[src/rtl/count_down_m100.sv]
// Two-digit BCD down-counter with prescaled steps, pause, and done/error pulses.
// Optional auto-reload on reaching 00 is enabled by defining COUNT_DOWN_AUTORELOAD_EN.
module count_down_m100 #(
   parameter int STEP_DIV = 1
) (
   input  logic       clk,
   input  logic       rst,
   input  logic       start,
   input  logic       pause,
   input  logic [7:0] load_value,
   output logic [3:0] counter_value,
   output logic [3:0] tens_value,
   output logic       busy,
   output logic       done,
   output logic       error,
   output logic [1:0] o_dbg_state
);

   // Handshake: none; start/pause are level inputs sampled on every rising edge,
   // done/error are single-cycle registered pulses.
   typedef enum logic [1:0] {ST_IDLE, ST_RUN, ST_PAUSED, ST_DONE} state_t;

   localparam logic [7:0] LP_LAST = 8'(STEP_DIV - 1);

   state_t     r_state;
   logic [3:0] r_units;
   logic [3:0] r_tens;
   logic [7:0] r_presc;
   logic       r_done;
   logic       r_error;

   state_t     w_state_nx;
   logic [3:0] w_units_nx;
   logic [3:0] w_tens_nx;
   logic [7:0] w_presc_nx;
   logic       w_done_nx;
   logic       w_error_nx;
   logic [3:0] w_step_units;
   logic [3:0] w_step_tens;
   logic       w_step_zero;
   logic       w_ld_bad;
   logic       w_ld_zero;

`ifdef COUNT_DOWN_AUTORELOAD_EN
   logic [7:0] r_reload;
   logic [7:0] w_reload_nx;
`endif

   assign w_ld_bad  = (load_value[3:0] > 4'd9) || (load_value[7:4] > 4'd9);
   assign w_ld_zero = (load_value == 8'h00);

   // Value after one decrement step; BCD borrow from tens when units is 0.
   always_comb begin
      w_step_units = r_units;
      w_step_tens  = r_tens;
`ifdef COUNT_DOWN_AUTORELOAD_EN
      if ((r_units == 4'd0) && (r_tens == 4'd0)) begin
         w_step_units = r_reload[3:0];
         w_step_tens  = r_reload[7:4];
      end else
`endif
      if (r_units != 4'd0) begin
         w_step_units = r_units - 4'd1;
      end else if (r_tens != 4'd0) begin
         w_step_units = 4'd9;
         w_step_tens  = r_tens - 4'd1;
      end
   end

   assign w_step_zero = (w_step_units == 4'd0) && (w_step_tens == 4'd0);

   always_comb begin
      w_state_nx = r_state;
      w_units_nx = r_units;
      w_tens_nx  = r_tens;
      w_presc_nx = r_presc;
      w_done_nx  = 1'b0;
      w_error_nx = 1'b0;
`ifdef COUNT_DOWN_AUTORELOAD_EN
      w_reload_nx = r_reload;
`endif
      if (start) begin
         if (w_ld_bad) begin
            w_error_nx = 1'b1;
            w_state_nx = ST_IDLE;
         end else if (w_ld_zero) begin
            w_units_nx = 4'd0;
            w_tens_nx  = 4'd0;
            w_presc_nx = 8'd0;
            w_done_nx  = 1'b1;
`ifdef COUNT_DOWN_AUTORELOAD_EN
            w_state_nx = ST_IDLE;
`else
            w_state_nx = ST_DONE;
`endif
         end else begin
            w_units_nx = load_value[3:0];
            w_tens_nx  = load_value[7:4];
            w_presc_nx = 8'd0;
            w_state_nx = ST_RUN;
`ifdef COUNT_DOWN_AUTORELOAD_EN
            w_reload_nx = load_value;
`endif
         end
      end else begin
         case (r_state)
            ST_RUN: begin
               if (pause) begin
                  w_state_nx = ST_PAUSED;
               end else if (r_presc == LP_LAST) begin
                  w_presc_nx = 8'd0;
                  w_units_nx = w_step_units;
                  w_tens_nx  = w_step_tens;
                  if (w_step_zero) begin
                     w_done_nx = 1'b1;
`ifndef COUNT_DOWN_AUTORELOAD_EN
                     w_state_nx = ST_DONE;
`endif
                  end
               end else begin
                  w_presc_nx = r_presc + 8'd1;
               end
            end
            ST_PAUSED: if (!pause) w_state_nx = ST_RUN;
            ST_DONE:   w_state_nx = ST_IDLE;
            default:   w_state_nx = ST_IDLE;
         endcase
      end
   end

   always_ff @(posedge clk or negedge rst) begin
      if (!rst) begin
         r_state <= ST_IDLE;
         r_units <= 4'd0;
         r_tens  <= 4'd0;
         r_presc <= 8'd0;
         r_done  <= 1'b0;
         r_error <= 1'b0;
`ifdef COUNT_DOWN_AUTORELOAD_EN
         r_reload <= 8'd0;
`endif
      end else begin
         r_state <= w_state_nx;
         r_units <= w_units_nx;
         r_tens  <= w_tens_nx;
         r_presc <= w_presc_nx;
         r_done  <= w_done_nx;
         r_error <= w_error_nx;
`ifdef COUNT_DOWN_AUTORELOAD_EN
         r_reload <= w_reload_nx;
`endif
      end
   end

   assign counter_value = r_units;
   assign tens_value    = r_tens;
   assign busy          = (r_state == ST_RUN) || (r_state == ST_PAUSED);
   assign done          = r_done;
   assign error         = r_error;
   assign o_dbg_state   = r_state;

endmodule

[config.mk]
export PLATFORM = ihp-sg13g2
export DESIGN_NAME = count_down_m100
export DESIGN_NICKNAME = d
export VERILOG_FILES = /design/src/rtl/count_down_m100.sv
export SDC_FILE = /design/constraint.sdc
export NUM_CORES = 1
export LEC_CHECK = 0
export BUFFER_PORTS_ARGS = -buffer_cell sg13g2_buf_4
export CAP_MARGIN = 20
export CORE_AREA = 22 22 85 88
export DETAILED_ROUTE_END_ITERATION = 10
export DIE_AREA = 0 0 107 110
export PLACE_DENSITY = 0.81
export SYNTH_ARGS = -nofsm -noshare
export SYNTH_HDL_FRONTEND = slang
export SYNTH_SLANG_ARGS = --single-unit
[constraint.sdc]
create_clock -name clk -period 2.05 [get_ports clk]
set_input_delay 0.1025 -clock clk [delete_from_list [all_inputs] [get_ports clk]]
set_output_delay 0.1025 -clock clk [all_outputs]
set_load 0.02 [all_outputs]
Word level (Yosys, flattened, before mapping). Cells that the tools add are included.

Bitwise logic cells: 0. $add $sub $neg: 3. Shifts and indexed selects: 0. Muxes and demuxes: 38. Divide/modulo/power cells: 0. Equal/unequal tests: 7. Reduce and logical (&&, ||, !) cells: 14. Order comparisons: 2. Multiply operators: 0.

Operators by type and width (count): 2-to-1 mux 4 bit (16); 2-to-1 mux 8 bit (5); zero test 8 bit (2); 2-to-1 mux 2 bit (7); 2-to-1 mux 1 bit (9); adder 8 x 1 -> 8 bit (second input constant) (1); > comparator 4 bit (second input constant) (2); zero test 4 bit (2); inequality test 4 bit (second input constant) (2); nonzero test 4 bit (2); subtractor 4 x 1 -> 4 bit (second input constant) (2); AND reduction 3 bit (2); inequality test 2 bit (second input constant) (2); case mux 2 bit (2 select lines) (1); AND reduction 4 bit (1); nonzero test 2 bit (2); inequality test 3 bit (second input constant) (1); == test 2 x 1 -> 1 bit (second input constant) (1); == test 2 bit (second input constant) (1); logical OR 1 bit (2); logical AND 1 bit (1).

RAM bits: 0. Input port bits: 12. Flip-flop bits (word level): 20. Latch bits: 0. Bits in read-only memories: 0. Memories: 0.

Logic depth before layout (Yosys ltp). Gate-level depths: netlist (run 1).

Word-level depth: 10. Gate-level depth with buffers: 8. Mapped depth without buffers: 5.

Worst setup path before layout (run 1). No wires, ideal clock.

Path kind: register to register. From: reg r_units[0] (netlist: counter_value[0]). To: reg r_tens[2] (netlist: tens_value[2]). Library setup time: 0.128 ns. Slack: 1.011 ns. Data arrival time: 0.910 ns. Stages on the path, launching flop included: 6. Cells stage by stage: dfrbpq_1 > or4_1 > nor4_1 > and2_1 > a22oi_1 > o21ai_1.

Cells in the longest elaborated chain, start to end: 6.

RTL lines: from (decl) (line 26) `logic [3:0] r_units;`; from (signal assigned) (line 144) `r_units <= w_units_nx;`; nonzero test 4 bit (line 62) `if (r_units != 4'd0) begin`; 2-to-1 mux 4 bit (line 62); 2-to-1 mux 4 bit (line 110) `end else if (r_presc == LP_LAST) begin`; 2-to-1 mux 4 bit (line 108) `if (pause) begin`; 2-to-1 mux 4 bit (line 106) `case (r_state)`; 2-to-1 mux 4 bit (line 82) `if (start) begin`; to (signal assigned) (line 145) `r_tens <= w_tens_nx;`; to (decl) (line 27) `logic [3:0] r_tens;`.

No other way between the ends. The select of a mux whose other input is x is not followed. A chain may end at the register's enable or synchronous reset.

Worst setup path in the final report (run 1).
From: reg r_tens[1] (netlist: tens_value[1]). To: reg r_done (netlist: done).

Cells in the longest elaborated chain, start to end: 10. Elaborated cells between the ends (all ways): 14.

RTL lines: subtractor 4 x 1 -> 4 bit / nonzero test 4 bit (equally long branches) (line 66, 64); 2-to-1 mux 4 bit (line 64) `end else if (r_tens != 4'd0) begin`; 2-to-1 mux 4 bit (line 62); zero test 4 bit (line 70) `assign w_step_zero = (w_step_units == 4'd0) && (w_step_tens == 4'd0);`; logical AND 1 bit (*) (line 70); 2-to-1 mux 1 bit (*) (line 114) `if (w_step_zero) begin`; 2-to-1 mux 1 bit (*) (line 110); 2-to-1 mux 1 bit (*) (line 108); 2-to-1 mux 1 bit (*) (line 106); 2-to-1 mux 1 bit (*) (line 82); named net w_done_nx (line 36) `logic w_done_nx;`; to (signal assigned) (line 147) `r_done <= w_done_nx;`; to (decl) (line 29) `logic r_done;`.

Mark *: on every way through the listed nets, which the timed path passes. The rest lies on a longest branch.

==> impl_metrics.toml, run 1 <==
[run_status]
outcome = "complete, no violations"

[synthesis]
synthCells = 140
syn_avg_cell_area_um2 = 15.5
synth_cell_types = 28
synth-compound-area-share_pct = 17.7
synthesis.nets = 152
ys_ff_latch = 20
synthMuxAreaShare_pct = 1.67
yosys_warnings = 1
synth_xor_area_share_pct = 3.34
synth-simple-area-share_pct = 27.6
yosysSeqAreaShare_pct = 45.1
synth_comb_area_leader = "simple AND/OR/NAND/NOR gates"
syn_area_um2 = 2170

[clock_tree]
h-tree-depth = 2
cts.sinks = 20
numCtsBuffers = 5
clock_latency_ps = 200
cts_hold_buf = 0
cts_resized = 0
cts_setup_buffers = 0
tritoncts = "done"
cts_buffer_depth = 2
cts-root-buf = "buf_2"
clk_pin_slew_worst_paths_ps = 60

[timing]
period_share_pct = 57.2
slew_headroom_pct = 85.1
rsz0062_at_grt = "no"
worst_pin_slew_ps = 373
min_period_ps = 1170
setup_tns_ps = 0
skew_ps = 10.9
fmax_mhz = 853
maxSlewViolCount = 0
drv_fanout = 0
final-hold-violation-count = 0
worst_slack_ps = 878
finalSetupViolations = 0

[layout]
num-nets-final = 184
layout_common_cells = "24 x buf_4, 20 x dfrbpq_1, 19 x nor2_1"
mostFrequentLayoutCell = "buf_4"
n_antenna_cell = 0
final_util_pct = 62.6
instances_no_fill = 170
area_growth_pct = 16.5
drive_above_1_share_pct = 18.2

[route]
wire_per_inst_um = 25.8
dr.pass1.iters = 4
vias_per_cell = 6.74
drtIter0Drc = 48
dr_total_vias = 1146
ant_nets = 0
wl_mm = 4.38
route.detailed.drc = 0

[critical_path]
critPathMaxStageDelay_ps = 360
cp_data_required_time_ps = 2120
worst_path_max_delay_cell = "nor4_1"
crit_arrival_ps = 1240
path_cells = "nor4_1 -> and4_1 -> o21ai_1 -> o21ai_1"
crit_path_max_fanout = 8
end_kind = "flop"
worstSetupPathType = "reg -> reg"
startpoint_type = "flop"
crit_top_cell = "o21ai_1"

[grt]
antenna_found_initial = 0
grt_pass1_wl_mm = 7.19
grt_remaining_overflow = 0
grt_busiest_layer = "Metal2"
use_metal3_pct = 8.03
grtUsageTotal_pct = 5.66
first_global_vias = 1115
grt_max_degree = 9
grt_util_metal2_pct = 15.3
metal4_usage_pct = 0.163

[floorplan]
dieArea_um2 = 11800
n_tap_cell = 0
io_pins = 25
start_util_pct = 53.7
die_y_um = 110
fp-row-count = 17
coreArea_um2 = 4040
fp.dieW_um = 107

[pwr]
p_seq_share_pct = 64.7
combPwrFrac_pct = 22.3
switchingPower_mw = 0.252
clkPwrFrac_pct = 13.0
powerDensity_nw_per_um2 = 393
p_leak_nw = 109
ir_drop_uv = 2370
p_int_mw = 0.743
swShare_pct = 25.3

[place]
dp_cells = 165
pre_cts_slack_ps = 739
place_congestion = 0.478
io_buffers = 24
hpwl_mm = 3.42

[run]
drv_cap = 0

[min_path]
hp-class = "in -> reg"
==> layout make-up <==
type | count | area, um^2
timing repair buffer | 30 | 392
clock buffer | 5 | 45.4
sequential | 20 | 980
fill | 204 | 1510
multi-input combinational | 111 | 1090
inverter | 4 | 21.8
==> routing by layer <==
| metal | routed length, um | share of wire (%) |
|---|---|---|
| Metal3 | 1830 | 42 |
| Metal2 | 2320 | 53 |
| Metal5 | 0 | 0 |
| Metal4 | 221 | 5.0 |
==> metrics by stage <==
stage	cell area, um^2	total power, mW	hold slack, ps
final	2530	0.995	85.3
after global routing	2530	1.03	70.4
after CTS	2530	0.998	82.6
after detailed placement	2490	0.872	295
after global placement	2490	0.863	290
after floorplan	2170	0.761	200
==> registers in the layout (all words and copies together) (netlist names) <==
name and cells:
counter_value 4, done 1, error 1, o_dbg_state 2, r_presc 8, tens_value 4
==> cell usage after synthesis (all sizes together) <==
| cell | instances | area, um^2 |
|---|---|---|
| nand2 | 6 | 43.5 |
| o21ai | 16 | 145 |
| a22oi | 10 | 108 |
| nand4 | 4 | 43.5 |
| inv | 4 | 21.8 |
| xor2 | 4 | 58.1 |
| buf | 5 | 78.0 |
| and4 | 2 | 29.0 |
| nand2b | 1 | 9.07 |
| or4 | 1 | 14.5 |
| a21o | 2 | 25.4 |
| nor2b | 3 | 27.2 |
| and2 | 7 | 63.5 |
| or2 | 3 | 27.2 |
| a21oi | 11 | 105 |
| xnor2 | 1 | 14.5 |
| nand3 | 6 | 54.4 |
| nor3 | 3 | 34.5 |
| nor2 | 19 | 138 |
| mux2 | 2 | 36.3 |
| nor4 | 7 | 76.2 |
| dfrbpq | 20 | 980 |
| and3 | 3 | 38.1 |
==> kinds of logic (layout without fill, tap and decap cells) <==
family,count (synthesis),count (layout)
AND/OR/NAND/NOR,65,65
AO/OA/AOI/OAI,39,39
flip-flops,20,20
buffers and inverters,9,39
XOR/XNOR,5,5
multiplexers,2,2
==> power by group through the flow <==
stage,Sequential (mW),Clock (mW),Combinational [mW]
3_5_place_dp,0.651,0,0.221
6_report,0.644,0.130,0.221
4_1_cts,0.642,0.134,0.222
2_1_floorplan,0.663,0,0.0984
5_1_grt,0.649,0.145,0.241
3_3_place_gp,0.648,0,0.216
==> path summary, 6_finish.rpt <==
kind / start / to / slack [ps] / cells after the start
worst max-delay path: tens_value[1]$_DFFE_PN0P_ / done$_DFF_PN0_ / 880 / 4
worst min-delay path: start / counter_value[2]$_DFFE_PN0P_ / 90 / 2
worst max register to register: tens_value[1]$_DFFE_PN0P_ / done$_DFF_PN0_ / 880 / 4
worst min register to register: tens_value[3]$_DFFE_PN0P_ / tens_value[3]$_DFFE_PN0P_ / 360 / 2
max in group asynchronous: rst / o_dbg_state[0]$_DFFE_PN0P_ / 1470 / 3
min in group asynchronous: rst / counter_value[2]$_DFFE_PN0P_ / 100 / 1
==> worst max-delay path: cells and delay by family, from the launching register on <==
| family | cells | cell delay, ps |
|---|---|---|
| simple gates | 2 | 610 |
| compound gates | 2 | 180 |
| flops | 1 | 250 |
Note: power is estimated with default switching activity, not from simulation.
==> run 2, diff against run 1 <==
--- a/config.mk
+++ b/config.mk
@@ -7,10 +7,10 @@
 export LEC_CHECK = 0
 export BUFFER_PORTS_ARGS = -buffer_cell sg13g2_buf_4
 export CAP_MARGIN = 20
-export CORE_AREA = 22 22 85 88
+export CORE_MARGIN = 22
+export CORE_UTILIZATION = 55
 export DETAILED_ROUTE_END_ITERATION = 10
-export DIE_AREA = 0 0 107 110
-export PLACE_DENSITY = 0.81
+export PLACE_DENSITY = 0.8
 export SYNTH_ARGS = -nofsm -noshare
 export SYNTH_HDL_FRONTEND = slang
 export SYNTH_SLANG_ARGS = --single-unit
==> constraint.sdc (replaced) <==
create_clock -name clk -period 1.1 [get_ports clk]
set_input_delay 0.055 -clock clk [delete_from_list [all_inputs] [get_ports clk]]
set_output_delay 0.055 -clock clk [all_outputs]
set_load 0.02 [all_outputs]
==> run 2 against run 1 <==
Against the previous run: non-clock buffer count increased by 22; first-iteration DRC count up 73%; hold slack lost 41 ps; cell count rose by 13%; critical path depth unchanged; clock-buffer cell count stayed put; utilization up 9.3 points; sequential power increased by 77%; sequential share of layout area down 2.6 points; register-to-register slack lost 820 ps.
==> impl_metrics.toml, run 2 (synthesis results as in run 1) <==
[run_status]
outcome = "complete, no violations"

[floorplan]
n_tap_cell = 0
start_util_pct = 57.5
die_y_um = 107
dieArea_um2 = 11400
fp.dieW_um = 107
coreArea_um2 = 3770
fp-row-count = 16
io_pins = 25

[clock_tree]
cts-root-buf = "buf_2"
cts_hold_buf = 0
cts.sinks = 20
clock_latency_ps = 190
h-tree-depth = 2
tritoncts = "done"
numCtsBuffers = 5
clk_pin_slew_worst_paths_ps = 60
cts_buffer_depth = 2

[place]
hpwl_mm = 3.70
pre_cts_slack_ps = -16.4
place_congestion = 0.499
io_buffers = 24
placed_area_um2 = 2640

[grt]
first_global_vias = 1245
grt_max_degree = 9
grt_remaining_overflow = 0
grtUsageTotal_pct = 6.15
grt_pass1_wl_mm = 7.56
antenna_found_initial = 0

[timing]
drv_fanout = 0
final-hold-violation-count = 0
min_period_ps = 1040
slew_headroom_pct = 91.3
worst_slack_ps = 62.0
fmax_mhz = 963
skew_ps = 8.61
period_share_pct = 94.4
worst_pin_slew_ps = 217
maxSlewViolCount = 0
finalSetupViolations = 0

[layout]
top_register = "r_presc"
drive_above_1_share_pct = 18.2
largest_reg_flops = 8
fin_area_um2 = 2720
area_growth_pct = 25.1
mostFrequentLayoutCell = "buf_1"
num-nets-final = 206
n_antenna_cell = 0
layout_common_cells = "28 x buf_1, 24 x buf_4, 20 x dfrbpq_1"

[route]
dr.pass1.iters = 4
ant_nets = 0
wire_per_inst_um = 23.7
dr_total_vias = 1237
wl_mm = 4.56
drtIter0Drc = 83
route.detailed.drc = 0
vias_per_cell = 6.44

[run]
drv_cap = 0

[critical_path]
end_kind = "flop"
cp_data_required_time_ps = 1170
worstSetupPathType = "reg -> reg"
startpoint_type = "flop"
crit_arrival_ps = 1110
cp_top_family = "simple AND/OR/NAND/NOR gates"
path_cells = "and3_1 -> nand4_1 -> a21oi_1 -> mux2_1"
critPathMaxStageDelay_ps = 250
worst_path_max_delay_cell = "dfrbpq_1"
crit_path_max_fanout = 6
critPathBufInv = 0

[pwr]
total_power_mw = 1.90
powerDensity_nw_per_um2 = 701
p_leak_nw = 82.9
ir_drop_uv = 4630

[min_path]
hp-class = "in -> reg"
[run 2: cell count changes in the layout (fill, tap and decap cells not counted), sizes merged]
cell / change
buf: +22
[run 2: final cells by class]
| cell class | count | area [um^2] |
|---|---|---|
| multi-input combinational | 111 | 1120 |
| inverter | 4 | 21.8 |
| clock buffer | 5 | 45.4 |
| sequential | 20 | 980 |
| timing repair buffer | 52 | 552 |
| fill | 182 | 1060 |
[run 2: worst reg2reg max path: stages, from the launching register on]
cell and delay [ps]:
dfrbpq_1 250, and3_1 190, nand4_1 180, a21oi_1 130, mux2_1 180
[run 2: worst paths after layout]
check / from / endpoint / slack [ps] / depth (start not counted)
worst max-delay path: r_presc[1]$_DFFE_PN0P_ / r_presc[6]$_DFFE_PN0P_ / 60 / 4
worst min-delay path: start / o_dbg_state[0]$_DFFE_PN0P_ / 40 / 2
worst max register to register: r_presc[1]$_DFFE_PN0P_ / r_presc[6]$_DFFE_PN0P_ / 60 / 4
worst min register to register: r_presc[1]$_DFFE_PN0P_ / r_presc[1]$_DFFE_PN0P_ / 370 / 2
max in group asynchronous: rst / counter_value[3]$_DFFE_PN0P_ / 760 / 2
min in group asynchronous: rst / r_presc[4]$_DFFE_PN0P_ / 60 / 1
[run 2: power by group]
part / internal (mW) / switching, mW
Clock: 0.0905 / 0.147
Combinational: 0.233 / 0.295
Sequential: 1.10 / 0.0396
Total: 1.42 / 0.482
[run 2: routing by layer]
layer / GRT usage, % / wire, um / vias up
Metal4: 0 / 163 / 0
Metal3: 9.11 / 1980 / 34
Metal1: - / - / 632
Metal5: 0 / 0 / -
Metal2: 16.5 / 2410 / 571
[run 2: through the flow]
stage | util [%] | setup TNS, ps | std cells | hold slack, ps
floorplan | - | 0 | 140 | 152
global placement | 69.9 | 0 | 186 | 243
detailed placement | 69.9 | -38.1 | 186 | 244
CTS | 71.2 | 0 | 191 | 33.6
global route | 72.0 | -2.90 | 192 | 25.1
finish | 72.0 | 0 | 192 | 43.9
[run 2: repair_timing]
| item | 4_1_cts | 5_1_grt |
|---|---|---|
| resized for setup | 1 | 3 |
| setup buffers | 0 | 1 |
| setup endpoints to repair | 4 | 8 |
| endpoints found under the hold margin | 0 | 0 |
| pin swaps | 0 | 1 |
==> run 3, diff against run 2 <==
--- a/config.mk
+++ b/config.mk
@@ -8,9 +8,9 @@
 export BUFFER_PORTS_ARGS = -buffer_cell sg13g2_buf_4
 export CAP_MARGIN = 20
 export CORE_MARGIN = 22
-export CORE_UTILIZATION = 55
+export CORE_UTILIZATION = 50
 export DETAILED_ROUTE_END_ITERATION = 10
-export PLACE_DENSITY = 0.8
+export PLACE_DENSITY = 0.74
 export SYNTH_ARGS = -nofsm -noshare
 export SYNTH_HDL_FRONTEND = slang
 export SYNTH_SLANG_ARGS = --single-unit
==> run 3 against run 2 <==
Against the previous run: cell count down 1.0%; first-iteration DRC count rose by 66%; setup slack improved by 6.8 ps; utilization fell by 8.3 points; largest cell class unchanged; sequential cell count stayed put; critical path depth increased by 1; clock power is essentially flat; register-to-register slack is essentially flat.
==> impl_metrics.toml, run 3 (synthesis results as in run 1) <==
[run_status]
outcome = "complete, no violations"

[clock_tree]
tritoncts = "done"
cts_hold_buf = 0
cts_buffer_depth = 2
cts-root-buf = "buf_2"
clk_pin_slew_worst_paths_ps = 50
clock_latency_ps = 200
numCtsBuffers = 5
h-tree-depth = 2
cts.sinks = 20

[layout]
num-nets-final = 204
drive_above_1_share_pct = 20.0
largest_reg_flops = 8
layout_common_cells = "24 x buf_4, 24 x buf_1, 19 x nor2_1, 19 x dfrbpq_1, 16 x o21ai_1"
fin_area_um2 = 2690
n_antenna_cell = 0
final_util_pct = 63.7
n_fill_cell = 219
instances_no_fill = 190
top_register = "r_presc"
area_growth_pct = 23.9

[route]
drtIter0Drc = 138
route.detailed.drc = 0
wire_per_inst_um = 24.2
wl_metal2_mm = 2.38
dr_total_vias = 1250
top_layer = "Metal4"
ant_nets = 0
metal3_length_mm = 1.99
dr.pass1.iters = 4
vias_per_cell = 6.58
wl_mm = 4.60
metal4_length_um = 224

[place]
dp_cells = 184
hpwl_mm = 3.74
io_buffers = 24
place_congestion = 0.535
pre_cts_slack_ps = -14.1
placed_area_um2 = 2630

[critical_path]
critPathBufInv = 0
crit_path_max_fanout = 8
path_depth = 5
worst_path_max_delay_cell = "dfrbpq_1"
end_kind = "flop"
startpoint_type = "flop"
cp_data_required_time_ps = 1160
rr_startpoint = "r_presc[6]$_DFFE_PN0P_"
crit_end = "tens_value[0]$_DFFE_PN0P_"
critPathMaxStageDelay_ps = 210
worstSetupPathType = "reg -> reg"
cp_top_family = "compound AO/OA/AOI/OAI gates"
crit_arrival_ps = 1090
path_cells = "nor4_1 -> and2_2 -> a21o_2 -> a22oi_1 -> o21ai_1"
r2r_setup_slack_ps = 70
cp-startpoint = "r_presc[6]$_DFFE_PN0P_"
r2r_cells = 5
reg2reg_to = "tens_value[0]$_DFFE_PN0P_"

[grt]
first_global_vias = 1228
grt_pass1_wl_mm = 7.61
grt_remaining_overflow = 0
grtUsageTotal_pct = 5.69
antenna_found_initial = 0
grt_max_degree = 9

[pwr]
clkPwrFrac_pct = 12.4
p_leak_nw = 112
ir_drop_uv = 7350
powerDensity_nw_per_um2 = 707
switchingPower_mw = 0.481
total_power_mw = 1.90
combPwrFrac_pct = 27.7
p_int_mw = 1.42
p_seq_share_pct = 59.9
swShare_pct = 25.3

[floorplan]
die_y_um = 110
coreArea_um2 = 4230
dieArea_um2 = 12100
fp.dieW_um = 110
n_tap_cell = 0
start_util_pct = 51.4
fp-row-count = 17
io_pins = 25

[timing]
worst_slack_ps = 68.8
min_period_ps = 1030
worst_pin_slew_ps = 217
slew_headroom_pct = 91.3
finalSetupViolations = 0
skew_ps = 12.9
maxSlewViolCount = 0
period_share_pct = 93.7
fmax_mhz = 970
drv_fanout = 0
final-hold-violation-count = 0

[min_path]
hp-class = "in -> reg"

[run]
drv_cap = 0
## run 3: cell count changes in the layout (fill, tap and decap cells not counted)
cell	delta
and2_1	-1
and2_2	+1
buf_1	-4
buf_2	+2
dfrbpq_1	-1
dfrbpq_2	+1
nand2_1	-1
nand2_2	+1
nor4_1	+2
nor4_2	-2
## run 3: metrics by stage
stage	TNS (ps)	hold WS (ps)
3_3_place_gp	0	255
4_1_cts	0	49.1
5_1_grt	-1.88	44.2
3_5_place_dp	-18.0	256
6_report	0	56.0
2_1_floorplan	0	152
## run 3: how the worst min path moves through the flow
stage                                               to   from  cells past startpoint  slack (ps)
after CTS                   o_dbg_state[0]$_DFFE_PN0P_  start                      2          50
after detailed placement        r_presc[3]$_DFFE_PN0P_    rst                      1         260
after floorplan           counter_value[0]$_DFFE_PN0P_    rst                      0         150
final                       o_dbg_state[0]$_DFFE_PN0P_  start                      2          60
after global routing        o_dbg_state[0]$_DFFE_PN0P_  start                      2          40
after global placement          r_presc[3]$_DFFE_PN0P_    rst                      1         260
## run 3: repair_timing
action	in CTS	in global routing
setup buffers	0	1
resized for setup	1	4
pin swaps	0	2
setup endpoints to repair	5	4
## run 3: power groups by stage
| stage | clock (mW) | combinational (mW) | sequential (mW) |
|---|---|---|---|
| finish | 0.236 | 0.528 | 1.14 |
| global route | 0.270 | 0.586 | 1.14 |
| CTS | 0.243 | 0.525 | 1.13 |
| detailed placement | 0 | 0.520 | 1.15 |
| global placement | 0 | 0.508 | 1.15 |
| floorplan | 0 | 0.183 | 1.24 |
## run 3: final cells by class
type | instances | area, um^2 | share of cell area [%]
Multi-Input combinational cell | 111 | 1100 | 40.9
Sequential cell | 20 | 982 | 36.5
Inverter | 4 | 21.8 | 0.809
Clock buffer | 5 | 45.4 | 1.69
Timing Repair Buffer | 50 | 541 | 20.1
## run 3: per-layer routing
metal	vias to the layer above	GRT usage, %
Metal2	569	14.7
Metal3	54	8.71
Metal5	-	0
Metal4	0	0.160
Metal1	627	-
